$ cat config.mk
export PLATFORM = ihp-sg13g2
export DESIGN_NAME = fetch_unit
export DESIGN_NICKNAME = d
export VERILOG_FILES = /design/src/rtl/fetch_unit_pkg.sv /design/src/rtl/fetch_unit_next_pc.sv /design/src/rtl/fetch_unit.sv
export SDC_FILE = /design/constraint.sdc
export NUM_CORES = 1
export LEC_CHECK = 0
export ABC_AREA = 1
export BUFFER_PORTS_ARGS = -buffer_cell sg13g2_buf_4
export CORE_ASPECT_RATIO = 0.75
export CORE_MARGIN = 20
export CORE_UTILIZATION = 30
export DETAILED_ROUTE_END_ITERATION = 12
export SETUP_SLACK_MARGIN = 0.05
export SLEW_MARGIN = 30
export SYNTH_ARGS = -nofsm -noshare
export SYNTH_HDL_FRONTEND = slang
export SYNTH_SLANG_ARGS = --single-unit
$ cat constraint.sdc
create_clock -name clk -period 4.16 [get_ports clk]
set_input_delay 0.416 -clock clk [delete_from_list [all_inputs] [get_ports clk]]
set_output_delay 0.416 -clock clk [all_outputs]
set_load 0.03 [all_outputs]
$ cat src/rtl/fetch_unit_pkg.sv
// Shared PC-sequencing encodings and helpers for the fetch stage.
// Pure declarations; no timing or flow control of its own.
package fetch_unit_pkg;

    typedef enum logic [3:0] {
        PC_OP_NEXT  = 4'd0,
        PC_OP_J     = 4'd1,
        PC_OP_JR    = 4'd2,
        PC_OP_BZ    = 4'd3,
        PC_OP_BNZ   = 4'd4,
        PC_OP_BGZ   = 4'd5,
        PC_OP_BNGNZ = 4'd6,
        PC_OP_BNG   = 4'd7,
        PC_OP_BG    = 4'd8
    } pc_op_e;

    // Branch displacement: sign-extended 16-bit word offset, in bytes.
    function automatic logic [31:0] branch_offset(input logic [15:0] imm);
        return {{14{imm[15]}}, imm, 2'b00};
    endfunction

endpackage

$ cat src/rtl/fetch_unit_next_pc.sv
// Next-PC target and branch-condition logic, purely combinational (0 cycles).
// No flow control: result is meaningful only when the caller qualifies it.
module fetch_unit_next_pc
    import fetch_unit_pkg::*;
(
    input  logic [31:0] pc_plus4_i,
    input  logic [25:0] imm26_i,
    input  logic [31:0] rs_val_i,
    input  logic [3:0]  pc_op_i,
    input  logic        alu_zero_i,
    input  logic        alu_neg_i,
    output logic [31:0] next_pc_o,
    output logic        misaligned_o
);

    logic        taken;
    logic [31:0] branch_tgt;

    assign branch_tgt = pc_plus4_i + branch_offset(imm26_i[15:0]);

    always_comb begin
        taken     = 1'b0;
        next_pc_o = pc_plus4_i;
        case (pc_op_i)
            PC_OP_J:     next_pc_o = {pc_plus4_i[31:28], imm26_i, 2'b00};
            PC_OP_JR:    next_pc_o = rs_val_i;
            PC_OP_BZ:    taken = alu_zero_i;
            PC_OP_BNZ:   taken = !alu_zero_i;
            PC_OP_BGZ:   taken = !alu_neg_i;
            PC_OP_BNGNZ: taken = alu_neg_i;
            PC_OP_BNG:   taken = alu_neg_i | alu_zero_i;
            PC_OP_BG:    taken = !alu_neg_i & !alu_zero_i;
            default:     next_pc_o = pc_plus4_i;
        endcase
        if (taken) begin
            next_pc_o = branch_tgt;
        end
    end

    // Only JR can produce a misaligned target; jumps and branches stay word-aligned.
    assign misaligned_o = (next_pc_o[1:0] != 2'b00);

endmodule

$ cat src/rtl/fetch_unit.sv
// Fetch/PC-sequencing stage: FETCH -> EXEC per instruction, min 2 cycles each.
// imem_req held until imem_ack; EXEC holds ins until ex_done; misaligned target halts.
module fetch_unit
    import fetch_unit_pkg::*;
#(
    parameter logic [31:0] RESET_PC = 32'hBFC0_0000
) (
    input  logic        clk,
    input  logic        rst,
    output logic        imem_req,
    output logic [31:0] imem_addr,
    input  logic        imem_ack,
    input  logic [31:0] imem_rdata,
    output logic [31:0] ins,
    output logic        ins_valid,
    output logic [31:0] pc,
    output logic [31:0] pc_plus4,
    input  logic [3:0]  pc_op,
    input  logic        alu_zero,
    input  logic        alu_neg,
    input  logic [31:0] rs_val,
    input  logic        ex_done,
    output logic        fetch_err
);

    typedef enum logic [1:0] {
        ST_FETCH = 2'd0,
        ST_EXEC  = 2'd1,
        ST_HALT  = 2'd2
    } state_e;

    state_e      state_q, state_d;
    logic [31:0] pc_q, pc_d;
    logic [31:0] pc_plus4_q, pc_plus4_d;
    logic [31:0] ins_q, ins_d;
    logic        err_q, err_d;
    logic        req_q, req_d;
    logic        valid_q, valid_d;

    logic [31:0] npc;
    logic        npc_misaligned;

    fetch_unit_next_pc u_next_pc (
        .pc_plus4_i   (pc_plus4_q),
        .imm26_i      (ins_q[25:0]),
        .rs_val_i     (rs_val),
        .pc_op_i      (pc_op),
        .alu_zero_i   (alu_zero),
        .alu_neg_i    (alu_neg),
        .next_pc_o    (npc),
        .misaligned_o (npc_misaligned)
    );

    always_comb begin
        state_d    = state_q;
        pc_d       = pc_q;
        pc_plus4_d = pc_plus4_q;
        ins_d      = ins_q;
        err_d      = err_q;
        case (state_q)
            ST_FETCH: begin
                // req_q gates acceptance so the reset-release cycle cannot take an ack.
                if (imem_ack && req_q) begin
                    ins_d   = imem_rdata;
                    state_d = ST_EXEC;
                end
            end
            ST_EXEC: begin
                if (ex_done) begin
                    if (npc_misaligned) begin
                        err_d   = 1'b1;
                        state_d = ST_HALT;
                    end else begin
                        pc_d       = npc;
                        pc_plus4_d = npc + 32'd4;
                        state_d    = ST_FETCH;
                    end
                end
            end
            default: state_d = ST_HALT;
        endcase
        req_d   = (state_d == ST_FETCH);
        valid_d = (state_d == ST_EXEC);
    end

    always_ff @(posedge clk) begin
        if (rst) begin
            state_q    <= ST_FETCH;
            pc_q       <= RESET_PC;
            pc_plus4_q <= RESET_PC + 32'd4;
            ins_q      <= 32'd0;
            err_q      <= 1'b0;
            req_q      <= 1'b0;
            valid_q    <= 1'b0;
        end else begin
            state_q    <= state_d;
            pc_q       <= pc_d;
            pc_plus4_q <= pc_plus4_d;
            ins_q      <= ins_d;
            err_q      <= err_d;
            req_q      <= req_d;
            valid_q    <= valid_d;
        end
    end

    assign imem_req  = req_q;
    assign imem_addr = pc_q;
    assign ins       = ins_q;
    assign ins_valid = valid_q;
    assign pc        = pc_q;
    assign pc_plus4  = pc_plus4_q;
    assign fetch_err = err_q;

endmodule

$ cat ihp-sg13g2_excerpts/config.mk
# From ihp-sg13g2/config.mk (excerpt)
# The design's config.mk overrides what is set with ?=.
export DONT_USE_CELLS += \
sg13g2_lgcp_1 \
sg13g2_sighold \
sg13g2_slgcp_1 \
sg13g2_dfrbp_2
export MIN_ROUTING_LAYER    ?= Metal2
export MAX_ROUTING_LAYER    ?= Metal5
$ cat ihp-sg13g2_excerpts/tech.lef
# From ihp-sg13g2/lef/sg13g2_tech.lef (excerpt)
LAYER Metal1
  TYPE ROUTING ;
  DIRECTION HORIZONTAL ;
  PITCH 0.42 ;
  WIDTH 0.16 ;
END Metal1
LAYER Metal2
  TYPE ROUTING ;
  DIRECTION VERTICAL ;
  PITCH 0.48 ;
  WIDTH 0.20 ;
END Metal2
LAYER Metal3
  TYPE ROUTING ;
  DIRECTION HORIZONTAL ;
  PITCH 0.42 ;
  WIDTH 0.20 ;
END Metal3
LAYER Metal4
  TYPE ROUTING ;
  DIRECTION VERTICAL ;
  PITCH 0.48 ;
  WIDTH 0.20 ;
END Metal4
LAYER Metal5
  TYPE ROUTING ;
  DIRECTION HORIZONTAL ;
  PITCH 0.42 ;
  WIDTH 0.20 ;
END Metal5
# From ihp-sg13g2/lef/sg13g2_stdcell.lef (excerpt)
SITE CoreSite
  CLASS CORE ;
  SIZE 0.48 BY 3.78 ;
END CoreSite
$ cat ihp-sg13g2_excerpts/setRC.tcl
# From ihp-sg13g2/setRC.tcl (excerpt)
# kohm/um and pF/um, for estimates until the routed wires are extracted.
set_layer_rc -layer Metal2 -resistance 2.53519E-03 -capacitance 1.69121E-04
set_layer_rc -layer Metal3 -resistance 1.54329E-03 -capacitance 1.82832E-04
set_layer_rc -layer Metal4 -resistance 6.31424E-04 -capacitance 1.66454E-04
set_layer_rc -layer Metal5 -resistance 6.84051E-04 -capacitance 8.57431E-05
set_wire_rc -signal -resistance 2.07259E-03 -capacitance 1.73072E-04
set_wire_rc -clock -resistance 2.48603E-03 -capacitance 1.44812E-04
$ cat ihp-sg13g2_excerpts/cells.lib
/* An excerpt, not the whole library; the values are those that the flow read. It holds, for a
   selection of cell families, the type with the most total area after synthesis (run 1). Some cells
   of the worst setup path after layout (run 1) are included. Some of that path's arcs have their
   delay table, in full. The other tables are samples, cut to their first index points. Other cells,
   attributes and tables are omitted. */
/* ihp-sg13g2/lib/sg13g2_stdcell_typ_1p20V_25C.lib */
library (sg13g2_stdcell_typ_1p20V_25C) {
  delay_model : table_lookup;
  capacitive_load_unit (1,pf);
  leakage_power_unit : "1pW";
  time_unit : "1ns";
  voltage_unit : "1V";
  nom_temperature : 25;
  nom_voltage : 1.2;
  operating_conditions (sg13g2_stdcell_typ_1p20V_25C) {
    process : 1;
    temperature : 25;
    voltage : 1.2;
  }
  power_lut_template (POWER_7x7ds1) {
    variable_1 : input_transition_time;
    variable_2 : total_output_net_capacitance;
  }
  lu_table_template (TIMING_DELAY_7x7ds1) {
    variable_1 : input_net_transition;
    variable_2 : total_output_net_capacitance;
  }
  power_lut_template (passive_POWER_7x1ds1) {
    variable_1 : input_transition_time;
  }
  cell (sg13g2_a21oi_1) {
    area : 9.072;
    cell_leakage_power : 114.477;
    pin (Y) {
      direction : "output";
      function : "!((A1*A2)+B1)";
      internal_power () {
        related_pin : "B1";
        rise_power (POWER_7x7ds1) {
          index_1 ("0.0186, 0.0966");
          index_2 ("0.001, 0.0234, 0.039");
          values ( \
            "0.00220478, 0.00264468, 0.0026041", \
            "0.00214634, 0.00240001, 0.00244723" \
          );
        }
      }
    }
    pin (A1) {
      direction : "input";
      capacitance : 0.00301392;
    }
    pin (A2) {
      direction : "input";
      capacitance : 0.00304949;
    }
    pin (B1) {
      direction : "input";
      capacitance : 0.00287829;
    }
  }
  cell (sg13g2_dfrbpq_1) {
    area : 48.9888;
    cell_leakage_power : 510.516;
    pin (Q) {
      direction : "output";
      function : "IQ";
      timing () {
        related_pin : "CLK";
        timing_sense : non_unate;
        timing_type : rising_edge;
        cell_rise (TIMING_DELAY_7x7ds1) {
          index_1 ("0.0186, 0.0966, 0.174, 0.3294, 0.6408, 1.263, 2.5074");
          index_2 ("0.001, 0.0234, 0.039, 0.0648, 0.108, 0.18, 0.3");
          values ( \
            "0.156312, 0.221556, 0.264872, 0.336742, 0.456284, 0.655461, 0.98727", \
            "0.193883, 0.259702, 0.303134, 0.374646, 0.494267, 0.693571, 1.02603", \
            "0.219552, 0.28525, 0.328671, 0.400172, 0.519756, 0.718981, 1.05283", \
            "0.258003, 0.323679, 0.367198, 0.438686, 0.558207, 0.75734, 1.0894", \
            "0.313349, 0.378983, 0.422406, 0.494019, 0.613563, 0.812697, 1.14462", \
            "0.389671, 0.455303, 0.498808, 0.570266, 0.689911, 0.889149, 1.22102", \
            "0.492522, 0.55849, 0.601935, 0.673454, 0.793027, 0.992345, 1.32417" \
          );
        }
      }
    }
    pin (CLK) {
      direction : "input";
      capacitance : 0.00276968;
      internal_power () {
        rise_power (passive_POWER_7x1ds1) {
          index_1 ("0.0186, 0.0966, 0.174");
          values ( \
            "0.0110468, 0.0106605, 0.0106869" \
          );
        }
      }
    }
    pin (D) {
      direction : "input";
      capacitance : 0.00141962;
    }
    pin (RESET_B) {
      direction : "input";
      capacitance : 0.00508666;
    }
    ff (IQ,IQN) {
      clear : "RESET_B'";
      clocked_on : "CLK";
      next_state : "D";
    }
  }
  cell (sg13g2_nand2_1) {
    area : 7.2576;
    cell_leakage_power : 81.2456;
    pin (Y) {
      direction : "output";
      function : "!(A*B)";
    }
    pin (A) {
      direction : "input";
      capacitance : 0.00288593;
    }
    pin (B) {
      direction : "input";
      capacitance : 0.00297812;
    }
  }
  cell (sg13g2_nand3_1) {
    area : 9.072;
    pin (Y) {
      direction : "output";
      function : "!(A*B*C)";
      timing () {
        related_pin : "C";
        timing_sense : negative_unate;
        timing_type : combinational;
        cell_fall (TIMING_DELAY_7x7ds1) {
          index_1 ("0.0186, 0.0966, 0.174, 0.3294, 0.6408, 1.263, 2.5074");
          index_2 ("0.001, 0.0234, 0.039, 0.0648, 0.108, 0.18, 0.3");
          values ( \
            "0.0571511, 0.192513, 0.285443, 0.439264, 0.696317, 1.12471, 1.839", \
            "0.0828929, 0.223763, 0.317191, 0.471129, 0.728545, 1.15743, 1.87152", \
            "0.099889, 0.250183, 0.344842, 0.499122, 0.756678, 1.18554, 1.8998", \
            "0.123249, 0.295429, 0.395541, 0.55316, 0.811579, 1.24064, 1.95658", \
            "0.153729, 0.37037, 0.482429, 0.65214, 0.919915, 1.35218, 2.06685", \
            "0.191117, 0.4857, 0.621321, 0.817591, 1.11162, 1.56554, 2.29138", \
            "0.248953, 0.650458, 0.832689, 1.07665, 1.42319, 1.93123, 2.70611" \
          );
        }
      }
    }
    pin (A) {
      direction : "input";
      capacitance : 0.00287977;
    }
    pin (B) {
      direction : "input";
      capacitance : 0.00300949;
    }
    pin (C) {
      direction : "input";
      capacitance : 0.00297917;
    }
  }
}
======== Use of the excerpt's cells after synthesis (run 1) ========
instances and area
  cell              number  area of all instances (µm²)
  dfrbpq_1          98      4800.9
  a21oi_1           126     1143.1
  nand2_1           143     1037.8
  nand3_1           35      317.5
  other types (28)  489     4382.9
  all cells         891     11682.2

======== Slew, load and delay along the final worst setup path (run 1) ========
With extracted wires. A load is pins plus wire; the timer also models wire resistance, so a delay can differ from the table's value at that load.
start of the path
  path type ............................... reg2reg
  clock arrival at the launching flip-flop .. 0.3017 ns
arcs
  cell            timing arc  transitions   wire delay to the input (ns)  input slew (ns)  fanout  load capacitance (pF)  arc delay (ns)  arrival at the output (ns)
  dfrbpq_1        CLK to Q    rise to rise  0.0000                        0.0306           5       0.0411                 0.2759          0.5776
  nand2_1         A to Y      rise to fall  0.0012                        0.1716           2       0.0104                 0.1217          0.7005
  o21ai_1         A1 to Y     fall to rise  0.0000                        0.0936           2       0.0108                 0.1643          0.8648
  nand2_1         A to Y      rise to fall  0.0001                        0.1397           1       0.0035                 0.0739          0.9388
  nand2_1         A to Y      fall to rise  0.0000                        0.0526           2       0.0138                 0.0737          1.0125
  nand2_1         A to Y      rise to fall  0.0002                        0.0716           2       0.0092                 0.0848          1.0976
  nand2_1         A to Y      fall to rise  0.0001                        0.0699           2       0.0094                 0.0659          1.1635
  nand2_1         A to Y      rise to fall  0.0001                        0.0617           1       0.0034                 0.0541          1.2176
  nand2_1         A to Y      fall to rise  0.0000                        0.0390           2       0.0106                 0.0580          1.2757
  nand3_1         A to Y      rise to fall  0.0001                        0.0543           2       0.0096                 0.1096          1.3854
  nand2_1         A to Y      fall to rise  0.0001                        0.1027           2       0.0080                 0.0718          1.4573
  nand3_1         A to Y      rise to fall  0.0001                        0.0558           2       0.0092                 0.1081          1.5655
  (+10 left out)  n/a         n/a           n/a                           n/a              n/a     n/a                    n/a             n/a
  nand2_2         A to Y      rise to fall  0.0002                        0.0873           2       0.0120                 0.0747          2.9235
  nor2_2          B to Y      fall to rise  0.0001                        0.0568           2       0.0133                 0.0821          3.0057
  nand2_2         B to Y      rise to fall  0.0001                        0.0752           2       0.0126                 0.0783          3.0841
  nor2_2          B to Y      fall to rise  0.0002                        0.0592           3       0.0113                 0.0764          3.1606
  nand3_1         C to Y      rise to fall  0.0001                        0.0734           4       0.0150                 0.1624          3.3231
  nor3_2          C to Y      fall to rise  0.0001                        0.1491           3       0.0136                 0.1411          3.4644
  nand2_2         A to Y      rise to fall  0.0001                        0.1321           3       0.0134                 0.0900          3.5544
  nor2_2          B to Y      fall to rise  0.0001                        0.0675           2       0.0084                 0.0692          3.6236
  nand3_1         A to Y      rise to fall  0.0001                        0.0584           2       0.0081                 0.1022          3.7260
  nand2_1         A to Y      fall to rise  0.0001                        0.0925           1       0.0034                 0.0517          3.7777
  nand3_1         A to Y      rise to fall  0.0000                        0.0408           1       0.0042                 0.0713          3.8490
  nand2_1         A to Y      fall to rise  0.0000                        0.0673           1       0.0020                 0.0394          3.8884
end of the path
  arrival ................................. 3.8884 ns
  data required time ...................... 4.3496 ns
  slack ................................... 0.4612 ns

==> results by group, run 1 <==
Yosys
  • Mapped cell area: 11700 µm²
  • Post-synth top area cell: dfrbpq_1
  • Sequential area share after synthesis: 0.411
  • Syn Inst Count: 891
  • Synth Warn #: 1
  • Netlist cell types: 32
  • Area share of the largest cell type after synthesis: 0.411
  • Syn avg cell area: 13.1 µm²
  • Top_reg_cell synth: dfrbpq_1
  • Top cells by area, synth: dfrbpq_1 (41%), a21oi_1 (9.8%), nand2_1 (8.9%)
  • #FFs+latches synth: 98

STA
  • Sum of negative setup slack: 0 ns
  • Final Critical Period: 3.70 ns
  • Slew @ Worst Pin: 0.491 ns
  • Max-fanout violation count: 1
  • Tcrit/Tclk final: 0.889
  • Fmax: 270 MHz
  • Final setup fails: 0
  • Fin. Hold Viols: 0
  • Slew Viols, Final: 0
  • Slew HR: 0.804
  • RSZ-0062 raised after global routing: no
  • Clock Skew: 0.00775 ns

Pwr
  • Sw frac: 0.220
  • Clock power frac: 0.335
  • Combinational share of power: 0.157
  • Reg power frac: 0.508
  • Psw: 0.582 mW
  • P_leak: 1450 nW
  • Tot Pwr: 2.65 mW
  • Pint: 2.07 mW
  • Peak VDD IR: 3030 µV
  • Pwr/cell area: 165 nW/µm²

Clock tree
  • Total CTS buffers: 17
  • H-tree Lvls: 4
  • # Post-CTS Setup Buffers: 0
  • Resized cells post-CTS: 0
  • Worst-path clk slew: 0.03 ns
  • Clk sinks: 98
  • CTS tree: done
  • Root Buffer: buf_8
  • Hold Buf Count CTS: 0
  • CTS max path bufs: 2
  • Skew-Pair Late Insertion Delay: 0.30 ns

Floorplanning
  • Die area: 56500 µm²
  • Die width: 268 µm
  • Vert. Die Dim: 211 µm
  • Initial Utilization: 0.309
  • Core box area: 37800 µm²
  • Standard-cell rows: 44
  • I/O pin count: 205
  • Tap Count: 0

GRT
  • Overflow after GRT: 0
  • First-pass GRT wire length: 48.6 mm
  • Largest net degree at the start of global routing: 17
  • Initial antenna violation count: 0
  • Number of global-route vias before repair: 6725
  • GRT Total Usage: 0.0756

Routing
  • ANT nets after route: 0
  • Starting DRC count in detailed routing: 312
  • WL final: 32.2 mm
  • Routed len/inst: 26.6 µm
  • Drt first pass iters: 4
  • Vias: 6456
  • # DRC: 0
  • Vias/cell: 5.33

Worst setup path
  • Cell mode on critical path: nand2_1
  • WP data arrival: 3.89 ns
  • Critical path endpoint category: flip-flop
  • Max incr delay on CP: 0.29 ns
  • Worst endpoint required time: 4.35 ns
  • CP Max Fanout: 5
  • CP max-delay cell: o21ai_1
  • Worst setup SP type: flip-flop
  • Crit path kind: flip-flop to flip-flop

Finish
  • Synth-to-Final Area Change: 37.6%
  • Fillers: 2430
  • Storage cell area: 4800 µm²
  • Final net count: 1274
  • Diode count: 0
  • Area taken by multi-input logic gates: 5710 µm²
  • Utilization after layout: 0.425
  • Layout cell share with drive strength beyond 1: 0.205

Outcome
  • Status: finished, violations left
  • Failing checks: max-fanout violations

Worst hold path
  • Worst Hold Class: flip-flop to flip-flop

Run
  • Max Cap Viol: 0

Placed design
  • RePlAce Congestion: 0.578
  • Port Buf Inserts: 204
  • Post-DP HPWL: 27.7 mm
state kept, by name, summed over array words and instances (netlist names):
name       flops
ins_valid      1
imem_req       1
pc_plus4      30
fetch_err      1
ins           32
state_q        1
imem_addr     32
worst max-delay path: cells and delay by family, from the launching register on:
| kind | cells | cell delay [ns] |
|---|---|---|
| AO/OA/AOI/OAI | 2 | 0.45 |
| XOR/XNOR | 1 | 0.11 |
| flip-flops | 1 | 0.28 |
| AND/OR/NAND/NOR | 30 | 2.71 |
cells in the mapped netlist, drive strengths merged, types with 7 or more instances:
master	n
nor2	50
xor2	13
a22oi	18
buf	82
xnor2	40
a21o	8
a221oi	10
o21ai	110
nand2	151
nor2b	7
inv	100
a21oi	129
nand3	35
nand2b	18
dfrbpq	98
cells in the final DEF (no fill, tap or decap), types with 35 or more instances in the layout:
cell type | Yosys | final
buf_1 | 80 | 70
dfrbpq_1 | 98 | 98
nand3_1 | 35 | 35
inv_1 | 98 | 112
nand2_1 | 143 | 143
nor2_1 | 40 | 40
xnor2_1 | 40 | 40
o21ai_1 | 110 | 110
buf_4 | 0 | 204
tiehi | 1 | 98
a21oi_1 | 126 | 126
path summary, 6_finish.rpt:
kind         startpoint            to  slack, ns  depth (start not counted)
max reg2reg      ins[0]  pc_plus4[31]       0.46                         33
min reg2reg     ins[28]       ins[28]       0.29                          2
min             ins[28]       ins[28]       0.29                          2
max              ins[0]  pc_plus4[31]       0.46                         33
through the flow:
| step | hold slack, ns | setup slack [ns] | area, µm² | std cells |
|---|---|---|---|---|
| final | 0.288 | 0.461 | 16100 | 1212 |
| after global routing | 0.294 | 0.0938 | 16100 | 1212 |
| after CTS | 0.289 | 0.499 | 16100 | 1212 |
| after detailed placement | 0.284 | 0.232 | 15300 | 1181 |
| after global placement | 0.279 | 0.388 | 15300 | 1181 |
| after floorplan | 0.303 | 0.867 | 12400 | 988 |
metal layers:
metal | vias to the layer above | routed length [µm] | GRT usage | part of all wire
Metal3 | 82 | 16300 | 0.137 | 0.50
Metal4 | 2 | 566 | 0 | 0.018
Metal2 | 2848 | 15400 | 0.168 | 0.48
Metal5 | - | 22 | 0 | 0.00068
Metal1 | 3524 | - | - | -
cell families after synthesis:
logic type | after synthesis | share of synthesized area
AO/OA/AOI/OAI | 275 | 0.225
XOR/XNOR | 53 | 0.0659
multiplexers | 1 | 0.00155
buffers and inverters | 182 | 0.0997
AND/OR/NAND/NOR | 281 | 0.196
other | 1 | 0.000621
flip-flops | 98 | 0.411
power by group through the flow:
| stage | Clock (mW) | Sequential [mW] | Combinational, mW |
|---|---|---|---|
| final | 0.888 | 1.35 | 0.417 |
| after global routing | 0.946 | 1.35 | 0.460 |
| after CTS | 0.911 | 1.35 | 0.419 |
| after detailed placement | 0 | 1.36 | 0.418 |
| after global placement | 0 | 1.36 | 0.415 |
| after floorplan | 0 | 1.39 | 0.210 |
cell type report:
class | count | area share
sequential | 98 | 0.299
clock buffer | 17 | 0.0466
clock inverter | 14 | 0.00474
timing repair buffer | 275 | 0.216
multi-input combinational | 610 | 0.355
tie | 98 | 0.0442
inverter | 100 | 0.0343
No activity file was read; power rests on OpenSTA's default activity.
==> run 2: changes to the inputs <==
--- a/config.mk
+++ b/config.mk
@@ -12,6 +12,7 @@
 export CORE_UTILIZATION = 30
 export DETAILED_ROUTE_END_ITERATION = 12
 export SETUP_SLACK_MARGIN = 0.05
+export SKIP_LAST_GASP = 1
 export SLEW_MARGIN = 30
 export SYNTH_ARGS = -nofsm -noshare
 export SYNTH_HDL_FRONTEND = slang
==> constraint.sdc (replaced) <==
create_clock -name clk -period 3.2 [get_ports clk]
set_input_delay 0.32 -clock clk [delete_from_list [all_inputs] [get_ports clk]]
set_output_delay 0.32 -clock clk [all_outputs]
set_load 0.03 [all_outputs]
==> run 2 against run 1 <==
  * The flow still finishes with violations (max-fanout violations)
  * Sequential power grew 30%
  * Core utilization is 1.6 points higher
  * Hold slack worse by 0.065 ns
  * Register-to-register slack lost 0.31 ns
  * Clock power grew 31%
  * Power rose by 31%
  * Via count increased by 3.5%
  * Largest cell class unchanged
  * Sequential cell count did not move
  * Setup slack worse by 0.34 ns
  * Global-route usage fell by 0.076 points
  * Combinational power up 34%
==> results by group, run 2 (synthesized netlist as in run 1, its figures left out) <==
GRT
  • Initial antenna violation count: 0 (unchanged)
  • First-pass GRT wire length: 48.0 mm (-1.3%)
  • Largest net degree at the start of global routing: 17 (unchanged)
  • GRT Total Usage: 0.0748 (-0.000757)
  • Overflow after GRT: 0 (unchanged)
  • Number of global-route vias before repair: 6832 (+1.6%)

Finish
  • Final Non-Filler Cells: 1278 (+5.4%)
  • Most frequent cells in the layout: buf_4 (203), buf_1 (135), nand2_1 (126)
  • Layout cell share with drive strength beyond 1: 0.218 (+0.0129)
  • Diode count: 0 (unchanged)
  • Commonest non-fill, non-tap cell in the layout: buf_4
  • Fin area: 16700 µm² (+3.7%)
  • Final net count: 1340 (+5.2%)
  • Utilization after layout: 0.440 (+0.0156)
  • Fillers: 2384 (-1.9%)
  • Synth-to-Final Area Change: 42.7%

Routing
  • WL final: 32.7 mm (+1.7%)
  • Routed len/inst: 25.6 µm (-3.6%)
  • ANT nets after route: 0 (unchanged)
  • # DRC: 0 (unchanged)
  • Vias/cell: 5.23 (-1.9%)
  • Drt first pass iters: 4 (unchanged)
  • Vias: 6681 (+3.5%)
  • Starting DRC count in detailed routing: 257 (-18%)

Worst setup path
  • Crit path kind: input port to flip-flop
  • Worst setup SP type: input port
  • Critical path endpoint category: flip-flop
  • CP Max Fanout: 5 (unchanged)
  • Cell mode on critical path: nor2_2
  • WP data arrival: 3.26 ns (-0.63 ns)
  • Worst endpoint required time: 3.38 ns (-0.97 ns)
  • CP max-delay cell: nor3_2
  • Max incr delay on CP: 0.15 ns (-0.14 ns)

Floorplanning
  • Initial Utilization: 0.309 (unchanged)
  • Core box area: 37800 µm² (unchanged)
  • I/O pin count: 205 (unchanged)
  • Die area: 56500 µm² (unchanged)
  • Vert. Die Dim: 211 µm (unchanged)
  • Tap Count: 0 (unchanged)
  • Standard-cell rows: 44 (unchanged)
  • Die width: 268 µm (unchanged)

STA
  • Slew @ Worst Pin: 0.374 ns (-0.117 ns)
  • Sum of negative setup slack: 0 ns (unchanged)
  • Clock Skew: 0.00828 ns (+0.000529 ns)
  • Final Critical Period: 3.08 ns
  • Slew HR: 0.851 (+0.0468)
  • Tcrit/Tclk final: 0.962
  • Final WS setup: 0.121 ns (-0.341 ns)
  • Final setup fails: 0 (unchanged)
  • RSZ-0062 raised after global routing: yes
  • Slew Viols, Final: 0 (unchanged)
  • Fin. Hold Viols: 0 (unchanged)
  • Fmax: 325 MHz
  • Max-fanout violation count: 1 (unchanged)

Pwr
  • Peak VDD IR: 16400 µV (+440%)
  • Psw: 0.768 mW (+32%)
  • Pwr/cell area: 208 nW/µm² (+26%)
  • Reg power frac: 0.504 (-0.004)
  • Combinational share of power: 0.161 (+0.004)
  • Pint: 2.70 mW (+31%)
  • P_leak: 1420 nW (-1.9%)
  • Clock power frac: 0.335 (about the same)
  • Sw frac: 0.221 (+0.00184)

Clock tree
  • Clk sinks: 98 (unchanged)
  • Worst-path clk slew: 0.03 ns (about the same)
  • Root Buffer: buf_8
  • CTS tree: done
  • Hold Buf Count CTS: 0 (unchanged)
  • H-tree Lvls: 4 (unchanged)
  • Total CTS buffers: 17 (unchanged)
  • Skew-Pair Late Insertion Delay: 0.30 ns (about the same)
  • CTS max path bufs: 2 (unchanged)

Placed design
  • Port Buf Inserts: 204 (unchanged)
  • Dpl cells: 1219 (+3.2%)
  • Area after DPL: 15500 µm² (+1.8%)
  • RePlAce Congestion: 0.583 (+0.87%)
  • Post-DP HPWL: 27.6 mm (-0.41%)
  • Dpl ws: -0.154 ns (-0.386 ns)

Run
  • Max Cap Viol: 0 (unchanged)

Outcome
  • Status: finished, violations left
  • Failing checks: max-fanout violations

Worst hold path
  • Worst Hold Class: input port to flip-flop
## run 2: cell count changes in the layout (fill, tap and decap cells not counted), moves of 4 or more
cell      delta
nand2_1     -17
nand2_2     +17
dfrbpq_2     +4
dfrbpq_1     -4
buf_1       +65
## run 2: final timing paths
path | startpoint | endpoint | slack (ns) | depth (start not counted)
worst max-delay path | pc_op[0] | pc_plus4[29] | 0.12 | 34
worst min-delay path | imem_rdata[16] | ins[16] | 0.22 | 3
worst max register to register | pc_plus4[3] | pc_plus4[29] | 0.15 | 34
worst min register to register | ins[27] | ins[27] | 0.29 | 2
## run 2: repair_timing
item / in CTS / in global routing
resized for setup: 1 / 29
pin swaps: 2 / 27
endpoints found under the setup margin: 1 / 10
setup buffers: 0 / 28
## run 2: stage by stage
step / hold WS, ns / power (mW)
5_1_grt: 0.184 / 3.60
6_report: 0.222 / 3.47
4_1_cts: 0.186 / 3.49
3_3_place_gp: 0.280 / 2.31
3_5_place_dp: 0.283 / 2.31
2_1_floorplan: 0.303 / 2.08
## run 2: critical path: cells and delay by family
| family | cells | cell delay (ns) |
|---|---|---|
| compound gates | 3 | 0.21 |
| buf+inv | 4 | 0.35 |
| simple gates | 27 | 2.34 |
## run 2: per-layer routing
metal	global-route usage	wire (µm)
Metal5	0	2
Metal4	0.000765	470
Metal3	0.139	16600
Metal2	0.161	15600
## run 2: cell type report
cell class	instances	area, µm²	area share
repair buffers	341	3970	0.238
tie cells	98	711	0.0427
flip-flops and latches	98	4810	0.288
inverters	100	557	0.0334
clock inverters	14	76.2	0.00457
multi-input cells	610	5800	0.348
clock buffers	17	749	0.0450
## run 2: power by group through the flow
| stage | Combinational [mW] | Sequential [mW] | Clock, mW |
|---|---|---|---|
| CTS | 0.553 | 1.75 | 1.19 |
| finish | 0.560 | 1.75 | 1.16 |
| detailed placement | 0.551 | 1.76 | 0 |
| global placement | 0.546 | 1.76 | 0 |
| global route | 0.616 | 1.76 | 1.23 |
| floorplan | 0.273 | 1.80 | 0 |
==> run 3: changes to the inputs <==
--- a/config.mk
+++ b/config.mk
@@ -11,6 +11,7 @@
 export CORE_MARGIN = 20
 export CORE_UTILIZATION = 30
 export DETAILED_ROUTE_END_ITERATION = 12
+export RECOVER_POWER = 100
 export SETUP_SLACK_MARGIN = 0.05
 export SKIP_LAST_GASP = 1
 export SLEW_MARGIN = 30
==> run 3 against run 2 <==
  * The run still ends with max-fanout violations unresolved
  * First-iteration DRC count shrank 7.8%
  * Sequential cell count is the same
  * Count of clock-buffer cells in the layout is the same
  * Cell area shrank 4.4%
  * Core utilization shrank 1.9 points
  * Via count grew 0.52%
  * Power shrank 1.1%
  * Clock power is essentially flat
  * Critical endpoint unchanged
  * Largest cell class unchanged
==> results by group, run 3 (synthesized netlist as in run 1, its figures left out) <==
Outcome
  • Status: finished, violations left
  • Failing checks: max-fanout violations

Worst setup path
  • Worst endpoint required time: 3.38 ns (about the same)
  • CP max-delay cell: nor3_2
  • WP data arrival: 3.26 ns (about the same)
  • R2r endpoint: pc_plus4[29]
  • Crit path kind: input port to flip-flop
  • Worst r2r src: pc_plus4[3]
  • Cell mode on critical path: nor2_2
  • R2R setup slack: 0.15 ns (about the same)
  • Length in cells of the worst reg-to-reg path: 34 (unchanged)
  • Critical path endpoint category: flip-flop
  • CP Max Fanout: 5 (unchanged)
  • Worst setup SP type: input port
  • Max incr delay on CP: 0.15 ns (about the same)

Finish
  • Layout cell share with drive strength beyond 1: 0.138 (-0.0790)
  • Fin area: 15900 µm² (-4.4%)
  • Diode count: 0 (unchanged)
  • Area taken by multi-input logic gates: 5800 µm² (unchanged)
  • Most frequent cells in the layout: buf_1 (236), nand2_1 (126), a21oi_1 (124)
  • Synth-to-Final Area Change: 36.4%
  • Commonest non-fill, non-tap cell in the layout: buf_1
  • Final net count: 1340 (unchanged)
  • Utilization after layout: 0.421 (-0.0194)
  • Fillers: 2456 (+3.0%)
  • Storage cell area: 4810 µm² (unchanged)

Routing
  • Drt first pass iters: 4 (unchanged)
  • Vias/cell: 5.26 (+0.52%)
  • Vias: 6716 (+0.52%)
  • Routed len/inst: 25.6 µm (+0.12%)
  • ANT nets after route: 0 (unchanged)
  • Starting DRC count in detailed routing: 237 (-7.8%)
  • # DRC: 0 (unchanged)
  • WL final: 32.8 mm (+0.12%)

STA
  • Max-fanout violation count: 1 (unchanged)
  • Fin. Hold Viols: 0 (unchanged)
  • Fmax: 325 MHz (about the same)
  • RSZ-0062 raised after global routing: yes
  • Tcrit/Tclk final: 0.962 (about the same)
  • Final Critical Period: 3.08 ns (+0.0000530 ns)
  • Clock Skew: 0.00802 ns (-0.000253 ns)
  • Slew Viols, Final: 0 (unchanged)
  • Slew HR: 0.854 (+0.00350)
  • Final setup fails: 0 (unchanged)
  • Slew @ Worst Pin: 0.365 ns (-0.00877 ns)
  • Final WS setup: 0.121 ns (-0.0000530 ns)

Floorplanning
  • I/O pin count: 205 (unchanged)
  • Tap Count: 0 (unchanged)
  • Core box area: 37800 µm² (unchanged)
  • Initial Utilization: 0.309 (unchanged)
  • Vert. Die Dim: 211 µm (unchanged)
  • Die width: 268 µm (unchanged)
  • Die area: 56500 µm² (unchanged)
  • Standard-cell rows: 44 (unchanged)

GRT
  • Number of global-route vias before repair: 6832 (unchanged)
  • First-pass GRT wire length: 48.0 mm (unchanged)
  • Overflow after GRT: 0 (unchanged)
  • Initial antenna violation count: 0 (unchanged)
  • Largest net degree at the start of global routing: 17 (unchanged)
  • GRT Total Usage: 0.0748 (unchanged)

Pwr
  • P_leak: 1440 nW (+1.4%)
  • Pwr/cell area: 215 nW/µm² (+3.4%)
  • Peak VDD IR: 16300 µV (-0.75%)

Worst hold path
  • Hold endpoint: ins[16]
  • Hold_sp: imem_rdata[16]
  • Worst Hold Class: input port to flip-flop
  • Hold Path Depth: 3 (unchanged)

Clock tree
  • Total CTS buffers: 17 (unchanged)
  • Worst-path clk slew: 0.03 ns (about the same)
  • Skew-Pair Late Insertion Delay: 0.30 ns (about the same)
  • H-tree Lvls: 4 (unchanged)
  • Clk sinks: 98 (unchanged)
  • CTS tree: done
  • CTS max path bufs: 2 (unchanged)
  • Root Buffer: buf_8

Run
  • Max Cap Viol: 0 (unchanged)

Placed design
  • Port Buf Inserts: 204 (unchanged)
  • RePlAce Congestion: 0.583 (unchanged)
  • Post-DP HPWL: 27.6 mm (unchanged)
  • Dpl ws: -0.154 ns (unchanged)
  • Area after DPL: 15500 µm² (unchanged)
[run 3: changes by cell type in the layout (fill, tap and decap cells not counted)]
cell / delta
buf_1: +101
buf_4: -101
[run 3: how the worst max path moves through the flow]
stage	startpoint	to	slack, ns	cells after the start
detailed placement	pc_op[0]	pc_plus4[31]	-0.15	33
floorplan	pc_op[0]	pc_plus4[31]	0.03	32
finish	pc_op[0]	pc_plus4[29]	0.12	34
CTS	pc_plus4[2]	pc_plus4[31]	0.06	32
global route	pc_plus4[3]	pc_plus4[29]	-0.11	34
global placement	pc_op[1]	pc_plus4[31]	-0.004	34
[run 3: layer usage]
layer   vias to the layer above  track usage  wire [µm]
Metal4                        2     0.000765        489
Metal3                       97        0.139      16700
Metal1                     3640            -          -
Metal5                        -            0          2
Metal2                     2977        0.161      15600
[run 3: where the power goes]
part,internal [mW],switching [mW]
logic,0.195,0.328
clock network,0.762,0.400
registers,1.71,0.0386
total,2.66,0.766
[run 3: critical path: cells and delay by family]
kind | cells | cell delay [ns]
AND/OR/NAND/NOR | 27 | 2.34
AO/OA/AOI/OAI | 3 | 0.21
buffers and inverters | 4 | 0.35
[run 3: repair_timing]
item                       CTS  global route
pin swaps                    2            27
setup endpoints to repair    1            10
cloned                       0             0
setup buffers                0            28
resized for setup            1            29
hold buffers                 0             0
[run 3: final cells by class]
type,count,share of cell area
clock buffer,17,0.0470
clock inverter,14,0.00478
inverter,100,0.0350
multi-input combinational,610,0.364
sequential,98,0.302
tie,98,0.0446
timing repair buffer,341,0.203
[run 3: stage by stage]
step                hold WS, ns  power [mW]  setup TNS, ns  cells
floorplan                 0.303        2.08              0    988
global placement          0.280        2.31       -0.00378   1219
detailed placement        0.283        2.31         -0.390   1219
CTS                       0.186        3.49              0   1250
global route              0.184        3.56         -0.272   1278
finish                    0.222        3.43              0   1278
